--- src/rtl/inv_det_divider.sv ---
// Divides the 25 unnormalised inverse entries by the determinant, one entry at a time,
// with a bit-serial restoring divider; results are Q(W-FRAC).FRAC, saturated, streamed out.
module inv_det_divider #(
   parameter int unsigned W    = 20,
   parameter int unsigned FRAC = 10
) (
   input  logic              clk,
   input  logic              rst,
   input  logic              start,
   input  logic [25*W-1:0]   b_flat,
   input  logic [W-1:0]      det,
   output logic              out_valid,
   input  logic              out_ready,
   output logic [4:0]        out_idx,
   output logic [W-1:0]      out_q,
   output logic              out_sat,
   output logic              busy,
   output logic              done,
   output logic              dz_err
);

   localparam int unsigned N  = W + FRAC;
   localparam int unsigned CW = $clog2(N + 1);

   localparam logic [N-1:0] MaxPosMag = {{(N-W+1){1'b0}}, {(W-1){1'b1}}};
   localparam logic [N-1:0] MaxNegMag = {{(N-W){1'b0}}, 1'b1, {(W-1){1'b0}}};

   typedef enum logic [1:0] {StIdle, StLoad, StDiv, StOut} state_e;

   state_e state_q, state_d;

   logic [25*W-1:0] b_q;
   logic [W-1:0]    det_q;
   logic [4:0]      idx_q;
   logic [N-1:0]    dvd_q;
   logic [N-1:0]    quo_q;
   logic [W-1:0]    dvs_q;
   logic [W-1:0]    rem_q;
   logic            sign_q;
   logic [CW-1:0]   cnt_q;
   logic [W-1:0]    q_q;
   logic            sat_q;
   logic            done_q;
   logic            dz_q;

   logic [W-1:0] b_sel, b_abs, det_abs;
   logic [W:0]   rem_sh;
   logic         ge;
   logic [W-1:0] rem_nx;
   logic [N-1:0] quo_nx;
   logic [W-1:0] q_nx;
   logic         sat_nx;
   logic         last_step;

   assign b_sel   = b_q[idx_q*W +: W];
   // |-2^(W-1)| wraps to 2^(W-1), which is correct when read as unsigned
   assign b_abs   = b_sel[W-1] ? (~b_sel + W'(1)) : b_sel;
   assign det_abs = det_q[W-1] ? (~det_q + W'(1)) : det_q;

   assign rem_sh    = {rem_q, dvd_q[N-1]};
   assign ge        = rem_sh >= {1'b0, dvs_q};
   assign rem_nx    = ge ? W'(rem_sh - {1'b0, dvs_q}) : rem_sh[W-1:0];
   assign quo_nx    = {quo_q[N-2:0], ge};
   assign last_step = (cnt_q == CW'(N - 1));

   always_comb begin
      sat_nx = 1'b0;
      q_nx   = quo_nx[W-1:0];
      if (!sign_q) begin
         if (quo_nx > MaxPosMag) begin
            sat_nx = 1'b1;
            q_nx   = {1'b0, {(W-1){1'b1}}};
         end
      end else if (quo_nx > MaxNegMag) begin
         sat_nx = 1'b1;
         q_nx   = {1'b1, {(W-1){1'b0}}};
      end else begin
         q_nx = ~quo_nx[W-1:0] + W'(1);
      end
   end

   always_ff @(posedge clk) begin
      if (rst) state_q <= StIdle;
      else     state_q <= state_d;
   end

   always_comb begin
      state_d = state_q;
      case (state_q)
         StIdle:  if (start && det != '0) state_d = StLoad;
         StLoad:  state_d = StDiv;
         StDiv:   if (last_step) state_d = StOut;
         StOut:   if (out_ready) state_d = (idx_q == 5'd24) ? StIdle : StLoad;
         default: state_d = StIdle;
      endcase
   end

   always_ff @(posedge clk) begin
      if (rst) begin
         b_q    <= '0;
         det_q  <= '0;
         idx_q  <= '0;
         dvd_q  <= '0;
         quo_q  <= '0;
         dvs_q  <= '0;
         rem_q  <= '0;
         sign_q <= 1'b0;
         cnt_q  <= '0;
         q_q    <= '0;
         sat_q  <= 1'b0;
         done_q <= 1'b0;
         dz_q   <= 1'b0;
      end else begin
         done_q <= 1'b0;
         case (state_q)
            StIdle: begin
               if (start) begin
                  if (det == '0) begin
                     dz_q   <= 1'b1;
                     done_q <= 1'b1;
                  end else begin
                     b_q   <= b_flat;
                     det_q <= det;
                     dz_q  <= 1'b0;
                     idx_q <= '0;
                  end
               end
            end
            StLoad: begin
               dvd_q  <= {b_abs, {FRAC{1'b0}}};
               dvs_q  <= det_abs;
               sign_q <= b_sel[W-1] ^ det_q[W-1];
               rem_q  <= '0;
               quo_q  <= '0;
               cnt_q  <= '0;
            end
            StDiv: begin
               dvd_q <= dvd_q << 1;
               rem_q <= rem_nx;
               quo_q <= quo_nx;
               cnt_q <= cnt_q + CW'(1);
               if (last_step) begin
                  q_q   <= q_nx;
                  sat_q <= sat_nx;
               end
            end
            StOut: begin
               if (out_ready) begin
                  if (idx_q == 5'd24) done_q <= 1'b1;
                  else                idx_q  <= idx_q + 5'd1;
               end
            end
            default: ;
         endcase
      end
   end

   assign out_valid = (state_q == StOut);
   assign out_idx   = idx_q;
   assign out_q     = q_q;
   assign out_sat   = sat_q;
   assign busy      = (state_q != StIdle);
   assign done      = done_q;
   assign dz_err    = dz_q;

endmodule

--- config.mk ---
export PLATFORM = ihp-sg13g2
export DESIGN_NAME = inv_det_divider
export DESIGN_NICKNAME = d
export VERILOG_FILES = /design/src/rtl/inv_det_divider.sv
export SDC_FILE = /design/constraint.sdc
export NUM_CORES = 2
export LEC_CHECK = 0
export BUFFER_PORTS_ARGS = -buffer_cell sg13g2_buf_2
export CAP_MARGIN = 30
export CORE_MARGIN = 24
export CORE_UTILIZATION = 25
export DETAILED_ROUTE_END_ITERATION = 16
export SLEW_MARGIN = 20
export SYNTH_ARGS = -nofsm -noshare
export SYNTH_HDL_FRONTEND = slang
export SYNTH_SLANG_ARGS = --single-unit
export TNS_END_PERCENT = 30
--- constraint.sdc ---
create_clock -name clk -period 7.24 [get_ports clk]
set_input_delay 1.448 -clock clk [delete_from_list [all_inputs] [get_ports clk]]
set_output_delay 1.448 -clock clk [all_outputs]
set_load 0.02 [all_outputs]
==> results.txt <==
Crit-path max cell delay: 0.40 ns
First-pass DRT Iterations: 5
Worst Path Max Fanout: 8
Setup TNS: 0 ns
Final Net Count: 5,442
Post-synth top area share: 0.5207
Hold buffers post-CTS: 0
Status: complete, but fails checks
Startpoint types: flip-flop
Slew Viols, Final: 0
Clock power share: 0.364
Switching Power: 1795 uW
WP data arrival: 4.10 ns
Fillers: 15,790
Post-cts sizing count: 0
Final GP Congestion: 0.5870
Reg2reg end: dvd_q[28]
CP endpoint kind: flip-flop
Tot Pwr: 9503 uW
Most frequent cells in the layout: nand2_1 (1,143), dfrbpq_1 (645), tiehi (645), a21oi_1 (608), buf_2 (555)
Final Cell Area: 75,190 sq um
Relative max-transition margin: 0.6075
Pwr per Cell Area: 126.4 nW/um^2
Die Span Y: 540.7 um
Worst clock skew: 0.01330 ns
Hold Path Sink: dvd_q[10]
WL Metal2: 79,110 um
Max VDD drop: 2.128 mV
H-tree levels: 4
Critical path depth: 15
Buf/Inv on CP: 4
Switching share of total power: 0.1889
Yosys top cell by area: dfrbpq_1
Slew @ Worst Pin: 0.9842 ns
Final setup fails: 0
R2R setup slack: 3.35 ns
Seq pwr share: 0.545
Layout Area Growth over Synthesis: 23.90%
Lkg Pwr: 10.66 uW
Top post-synthesis cells by area: dfrbpq_1 (52%), nand2_1 (14%), a21oi_1 (9.1%), mux4_1 (7.8%), buf_1 (3.5%)
Fmax: 256.8 MHz
Overall routing resource usage: 0.07208
Remaining DRCs: 0
Worst EP required: 7.44 ns
Antenna violations before repair: 1
Skew-Pair Late Insertion Delay: 0.36 ns
Area after DPL: 70,040 sq um
Period minus WS final: 3.894 ns
Final hold vios: 0
Hold Path Origin: dvd_q[10]
Max-fanout violation count: 1
Root Driver: buf_16
Hold depth: 2
Num CTS Buffers: 98
Max-cap violations: 0
Syn_area_per_cell: 16.86 sq um
Mapped Area: 60,690 sq um
TritonCTS clock tree: done
Share of cells above drive strength 1: 0.1367
DRT iter0 DRCs: 1,768
DIE AREA: 292,400 sq um
Cell type group with the largest total delay on the critical path: buffers and inverters
Ant. Diodes: 0
Post-DP HPWL: 141,200 um
IO buf count: 553
Pin count of the biggest net entering global routing: 17
Row Count: 129
Metal4 wire length: 5219 um
Tapcell count: 0
Unrepaired setup endpoints after global routing: no
Sink Count: 645
Total grt overflow: 0
Most common cell after layout, fill and taps aside: nand2_1
Syn Inst Count: 3,600
CP Class: flip-flop to flip-flop
Core Area: 240,100 sq um
Placed instance count: 4,818
Seq/Total Area, Yosys: 0.5207
Vias per cell: 5.728
Layout Cells excl Fill: 4,932
Failing checks: fanout limit
Routed len/inst: 34.10 um
FF+latch count, synth: 645
First-pass GRT wire length: 237,100 um
Ys Warns: 1
Internal power: 7698 uW
Worst Hold Class: flip-flop to flip-flop
Antenna Nets Post-Route: 0
Combinational share of power: 0.091
Total wire length: 168,200 um
CP Cell Sequence: buf_1 > buf_1 > buf_1 > buf_1 > mux4_1 > mux2_1 > mux2_1 > a221oi_1 > nand4_1 > nor4_2 > and2_2 > and4_1 > a21oi_2 > xnor2_1 > a221oi_1
# IOs: 554
WL Metal3: 83,620 um
Clock Tree Buf Depth: 3
CP most frequent cell: buf_1
FF-to-FF Start: out_idx[1]
Final worst path period share: 0.5379
Slowest-stage cell, CP: dfrbpq_1
Die Width: 540.7 um
Yosys cell types: 37
Post-CTS setup repair buffer count: 0
Vias: 28,250
Initial Util: 0.2527
Vias in the first global route: 29,690
Reg2Reg Depth: 15
Worst-path clk slew: 0.03 ns
==> cell type report <==
type                    count  area (sq um)  share of cell area
clock buffers             114          5149             0.06848
inverters                  72         391.9            0.005212
multi-input cells        2525         25610              0.3406
flip-flops and latches    645         31600              0.4202
tie cells                 645          4681             0.06226
repair buffers            931          7764              0.1033
==> synthesized netlist by cell type <==
cell,n
nor2b_1,34
and4_1,3
nor3_1,61
o21ai_1,89
nand3_1,23
nor2b_2,1
buf_8,10
mux2_1,45
xnor2_1,54
a21oi_1,608
nand3b_1,3
a221oi_1,38
nor2_1,94
nand4_1,2
or4_1,5
or2_1,11
and3_1,5
nand2b_2,1
nand2_1,1143
nor4_1,18
a21oi_2,1
buf_1,295
and2_2,1
buf_4,23
a21o_1,12
dfrbpq_1,645
inv_1,72
and2_1,19
or3_1,7
buf_2,26
nor4_2,1
a22oi_1,63
tiehi,1
buf_16,3
mux4_1,125
nand2b_1,42
xor2_1,16
==> layer usage <==
metal / vias to the layer above / track usage / share of wire
Metal1: 14790 / - / -
Metal2: 12890 / 0.1567 / 0.47
Metal3: 558 / 0.1307 / 0.50
Metal4: 6 / 0.002575 / 0.031
Metal5: - / 0.0003316 / 0.0014
==> worst reg2reg max path, stage by stage, from the launching register on <==
cell,delay (ns)
dfrbpq_1,0.40
buf_1,0.35
buf_1,0.35
buf_1,0.27
buf_1,0.31
mux4_1,0.20
mux2_1,0.17
mux2_1,0.18
a221oi_1,0.26
nand4_1,0.30
nor4_2,0.25
and2_2,0.18
and4_1,0.19
a21oi_2,0.08
xnor2_1,0.12
a221oi_1,0.14
==> state kept, by name (all words and copies together), names as in the netlist <==
register  cells
b_q         500
cnt_q         5
det_q        20
done          1
dvd_q        20
dvs_q        20
dz_err        1
out_idx       5
out_q        20
out_sat       1
quo_q        29
rem_q        20
sign_q        1
state_q       2
==> stage by stage <==
stage,setup slack (ns),hold WS (ns),util
2_1_floorplan,4.644,0.2633,-
3_3_place_gp,3.190,0.2848,0.2917
3_5_place_dp,3.234,0.2801,0.2917
4_1_cts,3.311,0.2874,0.3131
5_1_grt,3.006,0.3059,0.3131
6_report,3.346,0.2832,0.3131
==> how the worst max path moves through the flow <==
stage | from | to | slack [ns]
final | out_idx[1] | dvd_q[28] | 3.35
after global routing | out_idx[1] | dvd_q[28] | 3.01
after CTS | out_idx[1] | dvd_q[28] | 3.31
after detailed placement | det[14] | b_q[452] | 3.23
after global placement | det[6] | b_q[472] | 3.19
after floorplan | det[14] | b_q[254] | 4.64
==> logic make-up (layout without fill, tap and decap cells) <==
group | count (synthesis) | count (layout) | synth area share
DFF | 645 | 645 | 0.5207
AOI/OAI and AO/OA | 811 | 811 | 0.1273
other | 1 | 645 | 0.0001196
and+or+nand+nor | 1474 | 1474 | 0.1860
muxes | 170 | 170 | 0.09194
xor gates and xnor gates | 70 | 70 | 0.01674
buffers and inverters | 429 | 1117 | 0.05726
==> power groups by stage <==
stage | clock network (uW) | logic (uW) | registers [uW]
finish | 3460 | 869 | 5180
global route | 3620 | 969 | 5190
CTS | 3490 | 863 | 5180
detailed placement | 0 | 858 | 5220
global placement | 0 | 846 | 5210
floorplan | 0 | 565 | 5170
(Power assumes the default switching activity.)
